--- config.mk ---
export PLATFORM = asap7
export DESIGN_NAME = qsfp_i2c_arb
export DESIGN_NICKNAME = d
export VERILOG_FILES = /design/src/rtl/qsfp_i2c_arb.sv
export SDC_FILE = /design/constraint.sdc
export NUM_CORES = 1
export LEC_CHECK = 0
export ABC_AREA = 1
export BUFFER_PORTS_ARGS = -buffer_cell BUFx2_ASAP7_75t_R
export CAP_MARGIN = 40
export CORE_MARGIN = 1.5
export CORE_UTILIZATION = 59
export CORNER = TC
export DETAILED_ROUTE_END_ITERATION = 6
export GPL_TIMING_DRIVEN = 0
export PLACE_DENSITY = 0.88
export SLEW_MARGIN = 20
export SYNTH_ARGS = -nofsm -noshare
export SYNTH_HDL_FRONTEND = slang
export SYNTH_SLANG_ARGS = --single-unit
--- constraint.sdc ---
# times in ps, capacitances in fF
create_clock -name clk -period 961 [get_ports clk]
set_input_delay 192.2 -clock clk [delete_from_list [all_inputs] [get_ports clk]]
set_output_delay 192.2 -clock clk [all_outputs]
set_load 0.5 [all_outputs]
--- src/rtl/qsfp_i2c_arb.sv ---
`default_nettype none
// ============================================================================
// Module   : qsfp_i2c_arb
// Purpose  : Shares the QSFP management I2C byte engine between host CSR
//            accesses and the background poller. Automatically inserts an
//            upper-page select write (byte 127) when an upper-memory access
//            targets a page other than the cached one.
// Revision : 1.0 - initial release
// ============================================================================
module qsfp_i2c_arb #(
  parameter int          TIMEOUT_CYCLES = 50000,
  parameter logic [7:0]  PAGE_SEL_ADDR  = 8'd127
) (
  input  logic       clk,
  input  logic       reset,
  input  logic       soft_reset,
  input  logic       host_req,
  input  logic       host_wr,
  input  logic [7:0] host_page,
  input  logic [7:0] host_offset,
  input  logic [7:0] host_wdata,
  output logic       host_gnt,
  output logic       host_done,
  output logic [7:0] host_rdata,
  output logic       host_err,
  input  logic       poll_req,
  input  logic       poll_wr,
  input  logic [7:0] poll_page,
  input  logic [7:0] poll_offset,
  input  logic [7:0] poll_wdata,
  output logic       poll_gnt,
  output logic       poll_done,
  output logic [7:0] poll_rdata,
  output logic       poll_err,
  output logic       poll_pause,
  output logic       i2c_cmd_valid,
  input  logic       i2c_cmd_ready,
  output logic       i2c_cmd_wr,
  output logic [7:0] i2c_cmd_addr,
  output logic [7:0] i2c_cmd_wdata,
  input  logic       i2c_rsp_valid,
  input  logic [7:0] i2c_rsp_data,
  input  logic       i2c_rsp_err,
  output logic [7:0] cur_page,
  output logic       page_valid,
  output logic       busy
);

  localparam logic [2:0] c_idle     = 3'd0;
  localparam logic [2:0] c_page_cmd = 3'd1;
  localparam logic [2:0] c_page_rsp = 3'd2;
  localparam logic [2:0] c_xfer_cmd = 3'd3;
  localparam logic [2:0] c_xfer_rsp = 3'd4;
  localparam logic [2:0] c_done     = 3'd5;

  // Last counter value spent in a response state before the access is failed
  localparam logic [15:0] c_tmo_last = 16'(TIMEOUT_CYCLES - 1);

  logic [2:0]  r_state;
  logic [2:0]  w_state_next;
  logic        r_owner_host;
  logic        r_wr;
  logic [7:0]  r_page;
  logic [7:0]  r_offset;
  logic [7:0]  r_wdata;
  logic [7:0]  r_rdata;
  logic        r_err;
  logic [7:0]  r_cur_page;
  logic        r_page_valid;
  logic [15:0] r_tmo_cnt;

  logic        w_grant_host;
  logic        w_grant_poll;
  logic        w_req_wr;
  logic [7:0]  w_req_page;
  logic [7:0]  w_req_offset;
  logic [7:0]  w_req_wdata;
  logic        w_need_page;
  logic        w_timeout;

  // Arbitration: host always wins; nothing is granted while aborting
  assign w_grant_host = (r_state == c_idle) && host_req && !soft_reset;
  assign w_grant_poll = (r_state == c_idle) && !host_req && poll_req && !soft_reset;

  assign w_req_wr     = host_req ? host_wr     : poll_wr;
  assign w_req_page   = host_req ? host_page   : poll_page;
  assign w_req_offset = host_req ? host_offset : poll_offset;
  assign w_req_wdata  = host_req ? host_wdata  : poll_wdata;

  // Upper memory (offset[7]=1) needs the page register to match the request
  assign w_need_page = w_req_offset[7] && (!r_page_valid || (w_req_page != r_cur_page));
  assign w_timeout   = (r_tmo_cnt == c_tmo_last);

  // State register
  always_ff @(posedge clk or posedge reset) begin
    if (reset) r_state <= c_idle;
    else       r_state <= w_state_next;
  end

  // Next-state logic; soft_reset overrides every other event
  always_comb begin
    w_state_next = r_state;
    if (soft_reset) begin
      w_state_next = c_idle;
    end else begin
      case (r_state)
        c_idle: begin
          if (w_grant_host || w_grant_poll)
            w_state_next = w_need_page ? c_page_cmd : c_xfer_cmd;
        end
        c_page_cmd: if (i2c_cmd_ready) w_state_next = c_page_rsp;
        c_page_rsp: begin
          if (i2c_rsp_valid)  w_state_next = i2c_rsp_err ? c_done : c_xfer_cmd;
          else if (w_timeout) w_state_next = c_done;
        end
        c_xfer_cmd: if (i2c_cmd_ready) w_state_next = c_xfer_rsp;
        c_xfer_rsp: if (i2c_rsp_valid || w_timeout) w_state_next = c_done;
        c_done:     w_state_next = c_idle;
        default:    w_state_next = c_idle;
      endcase
    end
  end

  // Outputs decoded from state and the latched request
  always_comb begin
    host_gnt      = w_grant_host;
    poll_gnt      = w_grant_poll;
    host_done     = (r_state == c_done) && r_owner_host;
    poll_done     = (r_state == c_done) && !r_owner_host;
    i2c_cmd_valid = (r_state == c_page_cmd) || (r_state == c_xfer_cmd);
    i2c_cmd_wr    = r_wr;
    i2c_cmd_addr  = r_offset;
    i2c_cmd_wdata = r_wdata;
    if (r_state == c_page_cmd) begin
      i2c_cmd_wr    = 1'b1;
      i2c_cmd_addr  = PAGE_SEL_ADDR;
      i2c_cmd_wdata = r_page;
    end
  end

  assign host_rdata = r_rdata;
  assign poll_rdata = r_rdata;
  assign host_err   = r_err;
  assign poll_err   = r_err;
  assign poll_pause = host_req;
  assign cur_page   = r_cur_page;
  assign page_valid = r_page_valid;
  assign busy       = (r_state != c_idle);

  // Request latch, page cache, response capture and response-wait timer
  always_ff @(posedge clk or posedge reset) begin
    if (reset) begin
      r_owner_host <= 1'b0;
      r_wr         <= 1'b0;
      r_page       <= 8'd0;
      r_offset     <= 8'd0;
      r_wdata      <= 8'd0;
      r_rdata      <= 8'd0;
      r_err        <= 1'b0;
      r_cur_page   <= 8'd0;
      r_page_valid <= 1'b0;
      r_tmo_cnt    <= 16'd0;
    end else if (soft_reset) begin
      r_rdata      <= 8'd0;
      r_err        <= 1'b0;
      r_cur_page   <= 8'd0;
      r_page_valid <= 1'b0;
      r_tmo_cnt    <= 16'd0;
    end else begin
      case (r_state)
        c_idle: begin
          if (w_grant_host || w_grant_poll) begin
            r_owner_host <= w_grant_host;
            r_wr         <= w_req_wr;
            r_page       <= w_req_page;
            r_offset     <= w_req_offset;
            r_wdata      <= w_req_wdata;
          end
        end
        c_page_cmd, c_xfer_cmd: r_tmo_cnt <= 16'd0;
        c_page_rsp: begin
          r_tmo_cnt <= r_tmo_cnt + 16'd1;
          if (i2c_rsp_valid) begin
            if (i2c_rsp_err) begin
              r_page_valid <= 1'b0;
              r_err        <= 1'b1;
              r_rdata      <= 8'd0;
            end else begin
              r_cur_page   <= r_page;
              r_page_valid <= 1'b1;
            end
          end else if (w_timeout) begin
            r_page_valid <= 1'b0;
            r_err        <= 1'b1;
            r_rdata      <= 8'd0;
          end
        end
        c_xfer_rsp: begin
          r_tmo_cnt <= r_tmo_cnt + 16'd1;
          if (i2c_rsp_valid) begin
            r_rdata <= r_wr ? 8'd0 : i2c_rsp_data;
            r_err   <= i2c_rsp_err;
            if (i2c_rsp_err) begin
              r_page_valid <= 1'b0;
            end else if (r_wr && (r_offset == PAGE_SEL_ADDR)) begin
              // A direct write to the page register moves the cache with it
              r_cur_page   <= r_wdata;
              r_page_valid <= 1'b1;
            end
          end else if (w_timeout) begin
            r_page_valid <= 1'b0;
            r_err        <= 1'b1;
            r_rdata      <= 8'd0;
          end
        end
        default: ;
      endcase
    end
  end

endmodule
`default_nettype wire

Word level (Yosys, flattened, before mapping)
Index checks and enable logic that the tools add are counted. W data, S select, Z words.

Register bits after elaboration: 63. Bits in latches: 0. RAM bits: 0. Bits in read-only memories: 0. Input port bits: 66. Output and inout port bits: 51. Word-level logic and storage cells: 108. Memories kept: 0.

Add/sub/neg operators: 1. Multiply operators: 0. Div/mod/pow operators: 0. Magnitude comparators: 0. Equal/unequal tests: 20. Shifts and indexed selects: 0. Mux-type cells: 47. Bitwise gates (word level): 1. Reduce and logical (&&, ||, !) cells: 28.

Operators by type and width (number): $mux W8 (17); $pmux W16 S2 (1); $pmux W8 S2 (2); $mux W3 (8); $ne A3 B3 Y1 const B (8); $add A16 B1 Y16 const B (1); $eq A16 B16 Y1 const B (1); $mux W16 (1); $pmux W3 S5 (1); $mux W1 (14); $logic_and A1 B1 Y1 (9); $reduce_bool A3 Y1 (3); $eq A8 B7 Y1 const B (1); $ne A4 B4 Y1 const B (2); $ne A8 B8 Y1 (1); $eq A3 B2 Y1 const B (2); $eq A3 B3 Y1 const B (2); $reduce_and A6 Y1 (1); $ne A5 B5 Y1 const B (1); $reduce_and A5 Y1 (1); $logic_not A1 Y1 (4); $logic_or A1 B1 Y1 (4); $pmux W1 S2 (2); $reduce_and A2 Y1 (2); other kinds (7) (8).

Longest topological paths before layout
Gate-level depths: netlist of run 1.

Depth after elaboration: 8. Mapped depth: 10. Mapped depth without buffers: 9.

Least setup slack after synthesis of run 1
No wires, ideal clock.

Path type: in2out. Start: input host_req. End: output poll_gnt. Arrival time: 370.2 ps. Path slack: 398.6 ps. Stages: 5. Path buffers: 3. Cell sequence: BUFx2 -> INVx1 -> BUFx2 -> BUFx2 -> AND3x1.

Word-level cells in the longest chain between the ends: 4.

RTL lines: start, declared (line 17) `input logic host_req,`; $logic_not A1 Y1 (line 83) `assign w_grant_poll = (r_state == c_idle) && !host_req && poll_req && !soft_reset;`; $logic_and A1 B1 Y1 (3 in series) (line 83); end, declared (line 31) `output logic poll_gnt,`.

Every way passes these cells.

Worst setup path in the final report of run 1
Ends and elaborated chain as after synthesis.

==> results of run 1 <==
==> stage by stage <==
stage	worst slack [ps]	instance area, um^2
2_1_floorplan	399	62.6
3_3_place_gp	350	73.1
3_5_place_dp	344	73.7
4_1_cts	343	75.1
5_1_grt	334	75.1
6_report	342	75.1
==> kinds of logic after synthesis <==
kind of cell / Yosys count
simple gates: 170
compound gates: 135
buf+inv: 98
flops: 63
xor+xnor: 3
other cells: 1
==> routing by layer <==
layer,up-vias,GRT usage (%),share of wire [%]
M5,0,3.12,4.7
M6,0,0,0
M3,384,19.7,46
M4,64,4.76,14
M1,1832,-,-
M7,-,0,0
M2,2618,21.6,34
==> sequential cells by signal (all words and copies together), names as in the netlist <==
register,flops
r_wr,1
host_rdata,8
r_owner_host,1
r_state,3
r_wdata,8
host_err,1
r_offset,8
cur_page,8
r_tmo_cnt,16
r_page,8
page_valid,1
==> cell usage in the layout, fill, tap and decap left out, types with 17 or more instances in the layout <==
cell,synthesis,routed
AND2x2,25,25
AND3x1,17,17
AO21x1,72,72
BUFx2,21,145
DFFASRHQNx1,63,63
INVx1,66,65
NAND2x1,37,37
NOR2x1,64,64
OAI21x1,19,19
TIEHIx1,1,63
==> report_power, final <==
group / total (mW) / switching, mW / internal [mW] / leakage (nW)
combinational: 0.186 / 0.0965 / 0.0898 / 41.0
clock: 0.0494 / 0.0294 / 0.0199 / 1.61
sequential: 0.124 / 0.0294 / 0.0947 / 9.80
==> worst min-delay path by stage <==
stage,startpoint,end,cells after the start
after floorplan,r_page[3]$_DFFE_PP0P_,r_page[3]$_DFFE_PP0P_,1
after global placement,r_page[3]$_DFFE_PP0P_,r_page[3]$_DFFE_PP0P_,1
after detailed placement,r_page[3]$_DFFE_PP0P_,r_page[3]$_DFFE_PP0P_,1
after CTS,r_page[3]$_DFFE_PP0P_,r_page[3]$_DFFE_PP0P_,1
after global routing,r_page[3]$_DFFE_PP0P_,r_page[3]$_DFFE_PP0P_,1
final,page_valid$_DFFE_PP0P_,page_valid$_DFFE_PP0P_,2
==> layout make-up <==
| class | instances | area, um^2 |
|---|---|---|
| Inverter | 71 | 3.28 |
| Timing Repair Buffer | 117 | 8.97 |
| Clock inverter | 4 | 0.335 |
| Clock buffer | 11 | 1.06 |
| Buffer | 27 | 2.20 |
| Sequential cell | 63 | 23.9 |
| Tap cell | 72 | 2.10 |
| Tie cell | 63 | 2.76 |
| Multi-Input combinational cell | 308 | 30.5 |
| Fill cell | 536 | 22.5 |
==> worst max-delay path: cells and delay by family <==
family                 cells  cell delay [ps]
buffers and inverters      5              198
AND/OR/NAND/NOR            1               30
==> impl_metrics.json, run 1 <==
{
  "status": "finished clean",
  "required_ps": 769,
  "synth_cells": 470,
  "finClkSkew_ps": 5.69,
  "post-synth-top-count-cell": "AO21x1",
  "tns_ps": 0,
  "synth.distinct_cells": 35,
  "antenna_cells": 0,
  "r2r-start": "r_state[0]$_DFFE_PP0P_",
  "slew_headroom_pct": 61.8,
  "ys_seq_area_share_pct": 39.9,
  "critPathLaunch": "host_req",
  "synth_top_cells_by_area": "DFFASRHQNx1, AO21x1, NOR2x1, NAND2x1, INVx1",
  "cts_buffers": 9,
  "cap_viol_max_count": 0,
  "synthXorXnorAreaFrac_pct": 0.803,
  "grt_setup_unrepaired": "no",
  "async_reset_ff_share_pct": 100,
  "hold_path.class": "flop to flop",
  "drc_errors": 0,
  "p_total_mw": 0.360,
  "cp_max_fo": 10,
  "path_class": "primary input to output pin",
  "cts_buffer_depth": 2,
  "synth_fa_ha_area_share_pct": 0,
  "cpMostUsedCell": "BUFx2",
  "reg2reg_to": "cur_page[7]$_DFFE_PP0P_",
  "synth-main-ff-cell": "DFFASRHQNx1",
  "h-tree-depth": 3,
  "place.gp.congestion": 0.558,
  "synth_compound_area_share_pct": 23.5,
  "ys_warn_count": 1,
  "fmax_ghz": 1.62,
  "insertion_delay_ps": 64,
  "period_needed_ps": 619,
  "slowest_stage": "INVx1",
  "grt_pass1_wl_um": 2190,
  "leakagePower_nw": 52.4,
  "grt.total_usage_pct": 10.0,
  "final_max_slew_viol_count": 0,
  "antenna_left": 0,
  "grt_max_degree": 25,
  "fin_nets": 726,
  "m4WireLength_um": 200,
  "cts_setup_buffers": 0,
  "reg2reg_slack_ps": 613,
  "dieArea_um2": 171,
  "cts_root_buf": "BUFx2",
  "cp-end-kind": "output pin",
  "drive_gt1_share_pct": 32.4,
  "numPortBuffers": 115,
  "holdWs_ps": 68.3,
  "synth_top_area_share_pct": 39.9,
  "m3_length_um": 639,
  "routedWlPerCell_um": 1.88,
  "vias": 4898,
  "grt-ovfl-total": 0,
  "cts_hold_buffers": 0,
  "coreArea_um2": 97.6,
  "dp.cells": 721,
  "synth-seq-cells": 63,
  "cts_sinks": 63,
  "p_per_area_mw_per_mm2": 4790,
  "synth_area_um2": 59.9,
  "crit_end": "poll_gnt",
  "drt_iter0_drc": 121,
  "viasPerCell": 6.65,
  "synth_top_cell_by_area": "DFFASRHQNx1",
  "finish.utilization_pct": 76.9,
  "wl_m2_um": 475,
  "finalHoldViolCount": 0,
  "cts_resized": 0,
  "max_stage_delay_ps": 58,
  "arrival_ps": 426,
  "fin_crit_sh_pct": 64.4,
  "area_growth_pct": 25.4,
  "synth_comb_area_leader": "simple AND/OR/NAND/NOR gates",
  "layout.cells.non_filler": 736,
  "rows": 36,
  "io_pins": 117,
  "die-height_um": 13.1,
  "setup_viol": 0,
  "grt_pass1_vias": 4615,
  "dieWidth_um": 13.1,
  "avgSynthCellArea_um2": 0.127,
  "peakVddDrop_mv": 1.65,
  "synthTopCellsByCount": "AO21x1, INVx1, NOR2x1, DFFASRHQNx1, NAND2x1",
  "rr_worst_depth": 9,
  "clk_pin_slew_worst_paths_ps": 32,
  "yosys.area_share.simple_pct": 26.6,
  "crit_chain": "BUFx2 -> INVx1 -> BUFx2 -> BUFx2 -> AND3x1 -> BUFx2",
  "drtPass1Iterations": 3,
  "tightest_slew_ps": 122,
  "start_util_pct": 61.4,
  "routed_wl_um": 1380,
  "startpoint_type": "primary input",
  "post-dp-hpwl_um": 1120,
  "cts_tree": "done"
}
Note: power is estimated with default switching activity, not from simulation.
==> inputs of run 2 (changes only) <==
CORE_UTILIZATION = 50   (was 59)
PLACE_DENSITY = 0.79   (was 0.88)
clock period = 545 ps   (was 961 ps; I/O delays follow)
==> impl_metrics.json, run 2 (synthesis results as in run 1) <==
{
  "finClkSkew_ps": 4.12,
  "p_per_area_mw_per_mm2": 8700,
  "viasPerCell": 6.39,
  "tns_ps": 0,
  "area_growth_pct": 26.8,
  "final_cell_mix": "BUFx2, AO21x1, INVx1",
  "peakVddDrop_mv": 3.88,
  "cts_sinks": 63,
  "holdWs_ps": 50.8,
  "dieWidth_um": 13.9,
  "antenna_left": 0,
  "vias": 4769,
  "regMostFlops": "r_tmo_cnt",
  "grt_setup_unrepaired": "no",
  "slowest_stage": "INVx1",
  "fmax_ghz": 2.22,
  "required_ps": 436,
  "arrival_ps": 342,
  "reg2reg_slack_ps": 197,
  "rr_worst_depth": 9,
  "grt_max_degree": 24,
  "antenna_cells": 0,
  "slew_headroom_pct": 60.9,
  "post-dp-hpwl_um": 1140,
  "routed_wl_um": 1400,
  "numPortBuffers": 115,
  "cap_viol_max_count": 0,
  "fin_nets": 727,
  "insertion_delay_ps": 62,
  "cts_root_buf": "BUFx4",
  "cpMostUsedCell": "BUFx2",
  "m4WireLength_um": 185,
  "hold_path.class": "primary input to asynchronous set/reset pin",
  "path_class": "primary input to output pin",
  "period_needed_ps": 451,
  "max_stage_delay_ps": 58,
  "finish.utilization_pct": 64.5,
  "grt_pass1_wl_um": 2200,
  "drtPass1Iterations": 3,
  "pre_cts_ws_ps": 95.8,
  "drive_gt1_share_pct": 32.6,
  "grt_pass1_vias": 4536,
  "largest_reg_flops": 16,
  "wl_m2_um": 507,
  "grt.total_usage_pct": 8.73,
  "n_fill_cell": 634,
  "fin_crit_sh_pct": 82.8,
  "finalHoldViolCount": 0,
  "cts_hold_buffers": 0,
  "cts_buffers": 9,
  "grt-ovfl-total": 0,
  "drc_errors": 0,
  "place.gp.congestion": 0.566,
  "tightest_slew_ps": 125,
  "cp-end-kind": "output pin",
  "reg2reg_to": "cur_page[0]$_DFFE_PP0P_",
  "die-height_um": 13.9,
  "cts_resized": 0,
  "cts_buffer_depth": 2,
  "final_max_slew_viol_count": 0,
  "io_pins": 117,
  "setup_viol": 0,
  "startpoint_type": "primary input",
  "worst_slack_ps": 93.6,
  "status": "finished clean",
  "rows": 40,
  "m3_length_um": 649,
  "leakagePower_nw": 53.4,
  "cts_setup_buffers": 0,
  "h-tree-depth": 3,
  "cp_max_fo": 10,
  "clk_pin_slew_worst_paths_ps": 21,
  "final_common_cell": "BUFx2",
  "coreArea_um2": 118,
  "start_util_pct": 50.9,
  "r2r-start": "r_state[0]$_DFFE_PP0P_",
  "cts_tree": "done",
  "drt_iter0_drc": 79,
  "dieArea_um2": 195,
  "routedWlPerCell_um": 1.88,
  "crit_chain": "BUFx2 -> INVx1 -> BUFx2 -> BUFx2 -> AND3x1 -> BUFx2"
}
==> run 2: changes by cell type in the layout (fill, tap and decap cells not counted), sizes merged <==
cell / delta
BUF: +5
INV: -3
==> run 2: worst max-delay path, delay by kind of cell <==
| kind | cells | cell delay, ps |
|---|---|---|
| buffers and inverters | 5 | 199 |
| and+or+nand+nor | 1 | 30 |
==> run 2: layout make-up <==
type / count / area [um^2] / area share, %
multi-input combinational: 308 / 30.5 / 40.2
sequential: 63 / 23.9 / 31.4
timing repair buffer: 118 / 9.03 / 11.9
inverter: 71 / 3.28 / 4.32
tie: 63 / 2.76 / 3.63
tap: 80 / 2.33 / 3.07
buffer: 27 / 2.20 / 2.90
clock buffer: 15 / 1.92 / 2.53
clock inverter: 1 / 0.0729 / 0.0959
==> run 2: power by group <==
group          switching, mW  leakage (nW)  internal [mW]  total [mW]
Sequential            0.0520          9.80          0.168       0.220
Clock                 0.0481          2.55         0.0656       0.114
Combinational          0.169          41.0          0.158       0.328
==> run 2: per-stage QoR <==
stage	std cells	power [mW]	cell area [um^2]
after floorplan	532	0.457	62.6
final	746	0.661	76.0
after global placement	727	0.546	73.4
after CTS	746	0.664	76.0
after global routing	746	0.690	76.0
after detailed placement	730	0.551	74.0
==> run 2: how the worst max path moves through the flow <==
stage	to	start	depth (start not counted)	slack, ps
final	poll_gnt	host_req	6	94
after global routing	poll_gnt	host_req	6	85
after CTS	poll_gnt	host_req	6	95
after detailed placement	poll_gnt	host_req	6	96
after global placement	poll_gnt	host_req	6	95
after floorplan	poll_gnt	host_req	5	149
==> run 2: layer usage <==
| layer | global-route usage, % | vias up | part of all wire [%] |
|---|---|---|---|
| M1 | - | 1835 | - |
| M2 | 19.4 | 2520 | 36 |
| M3 | 16.9 | 346 | 46 |
| M4 | 3.74 | 66 | 13 |
| M5 | 2.85 | 2 | 4.0 |
| M6 | 0 | 0 | 0.21 |
| M7 | 0 | - | 0 |
==> inputs of run 3 (changes only) <==
clock period = 370 ps   (was 545 ps; I/O delays follow)
==> impl_metrics.json, run 3 (synthesis results as in run 1) <==
{
  "status": "finished clean",
  "startpoint_type": "flop",
  "clkPwrFrac_pct": 17.1,
  "io_pins": 117,
  "antenna_cells": 0,
  "path_class": "flop to output pin",
  "viasPerCell": 6.38,
  "cts_hold_buffers": 0,
  "grt_setup_unrepaired": "no",
  "required_ps": 296,
  "coreArea_um2": 118,
  "fmax_ghz": 2.77,
  "regMostFlops": "r_tmo_cnt",
  "h-tree-depth": 3,
  "power.switching_mw": 0.399,
  "finClkSkew_ps": 4.11,
  "post-dp-hpwl_um": 1140,
  "multi_input_area_um2": 30.5,
  "vias": 4770,
  "grt_pass1_wl_um": 2200,
  "cts_root_buf": "BUFx4",
  "numPortBuffers": 115,
  "holdWs_ps": 15.5,
  "cp_max_fo": 10,
  "reg2reg_slack_ps": 23,
  "drive_gt1_share_pct": 33.1,
  "place.gp.congestion": 0.566,
  "setup_viol": 0,
  "start_util_pct": 50.9,
  "routedWlPerCell_um": 1.88,
  "drc_errors": 0,
  "period_needed_ps": 361,
  "final_max_slew_viol_count": 0,
  "stdcell_area_um2": 76.3,
  "layout.cells.non_filler": 748,
  "grt-ovfl-total": 0,
  "rows": 40,
  "sw_frac_of_total_pct": 40.6,
  "final_cell_mix": "BUFx2, AO21x1, NOR2x1",
  "cts_buffer_depth": 2,
  "final_common_cell": "BUFx2",
  "dpl_cell_area_um2": 74.0,
  "drt_iter0_drc": 85,
  "die-height_um": 13.9,
  "grt_pass1_vias": 4552,
  "clk_pin_slew_worst_paths_ps": 21,
  "dp.cells": 730,
  "largest_reg_flops": 16,
  "p_seq_share_pct": 32.7,
  "rr_worst_depth": 10,
  "grt.total_usage_pct": 8.76,
  "drtPass1Iterations": 3,
  "critPathLaunch": "r_state[1]$_DFFE_PP0P_",
  "internal_power_mw": 0.583,
  "reg2reg_to": "cur_page[7]$_DFFE_PP0P_",
  "cap_viol_max_count": 0,
  "tightest_slew_ps": 126,
  "r2r-start": "r_state[1]$_DFFE_PP0P_",
  "antenna_left": 0,
  "routed_wl_um": 1410,
  "area_growth_pct": 27.3,
  "cts_tree": "done",
  "cp-end-kind": "output pin",
  "dieWidth_um": 13.9,
  "ff_latch_area_um2": 23.9,
  "arrival_ps": 287,
  "hold_path.class": "primary input to asynchronous set/reset pin",
  "grt_max_degree": 24,
  "peakVddDrop_mv": 5.74,
  "fin_crit_sh_pct": 97.6,
  "fin_nets": 729,
  "insertion_delay_ps": 62,
  "leakagePower_nw": 53.8,
  "dieArea_um2": 195,
  "cts_buffers": 9,
  "cts_sinks": 63,
  "slowest_stage": "DFFASRHQNx1",
  "slew_headroom_pct": 60.7,
  "finalHoldViolCount": 0,
  "p_per_area_mw_per_mm2": 12900,
  "crit_chain": "BUFx6f -> INVx2 -> OR3x1 -> BUFx3 -> NOR2x2 -> AND3x1 -> BUFx2",
  "pwr-share-comb_pct": 50.2,
  "max_stage_delay_ps": 69,
  "n_fill_cell": 634
}
==> run 3: how the worst max path moves through the flow <==
stage	to	depth (start not counted)
6_report	poll_gnt	7
3_5_place_dp	poll_gnt	6
3_3_place_gp	poll_gnt	6
2_1_floorplan	poll_gnt	5
4_1_cts	poll_gnt	6
5_1_grt	poll_gnt	7
==> run 3: cell type report <==
cell class,instances,area share [%]
inverter,71,4.34
sequential,63,31.3
buffer,27,2.94
tie,63,3.61
multi-input combinational,308,40.0
timing repair buffer,120,12.1
clock buffer,15,2.52
clock inverter,1,0.0956
tap,80,3.06
==> run 3: worst max-delay path: cells and delay by family (launching register included) <==
kind	cells	cell delay (ps)
AND/OR/NAND/NOR	3	73
buffers and inverters	4	82
flip-flops	1	69
==> run 3: layer usage <==
layer | GRT usage [%] | part of all wire, % | vias up | wire length (um)
M6 | 0 | 0.21 | 0 | 3
M2 | 19.4 | 36 | 2518 | 503
M4 | 3.74 | 13 | 66 | 187
M1 | - | - | 1839 | -
M3 | 17.0 | 47 | 345 | 656
M7 | 0 | 0 | - | 0
M5 | 2.85 | 4.0 | 2 | 56
==> run 3: repair_timing <==
item	CTS	global route
gates resized for setup	1	3
pin swaps	0	1
setup endpoints to repair	15	8
cloned	0	0
setup buffers	2	0
endpoints found under the hold margin	0	0
==> run 3: power groups by stage <==
| stage | sequential (mW) | clock [mW] | combinational [mW] |
|---|---|---|---|
| after global routing | 0.326 | 0.176 | 0.522 |
| after global placement | 0.326 | 0 | 0.477 |
| after detailed placement | 0.327 | 0 | 0.485 |
| after CTS | 0.320 | 0.169 | 0.495 |
| after floorplan | 0.316 | 0 | 0.357 |
| final | 0.321 | 0.168 | 0.493 |
==> run 3: stage by stage <==
step	setup TNS (ps)	power, mW	utilization, %	setup WS, ps
after floorplan	0	0.674	-	44.0
after global placement	-10.1	0.804	62.3	-10.1
after detailed placement	-9.22	0.811	62.8	-9.22
after CTS	0	0.984	64.7	8.55
after global routing	0	1.02	64.7	0.319
final	0	0.982	64.7	8.94
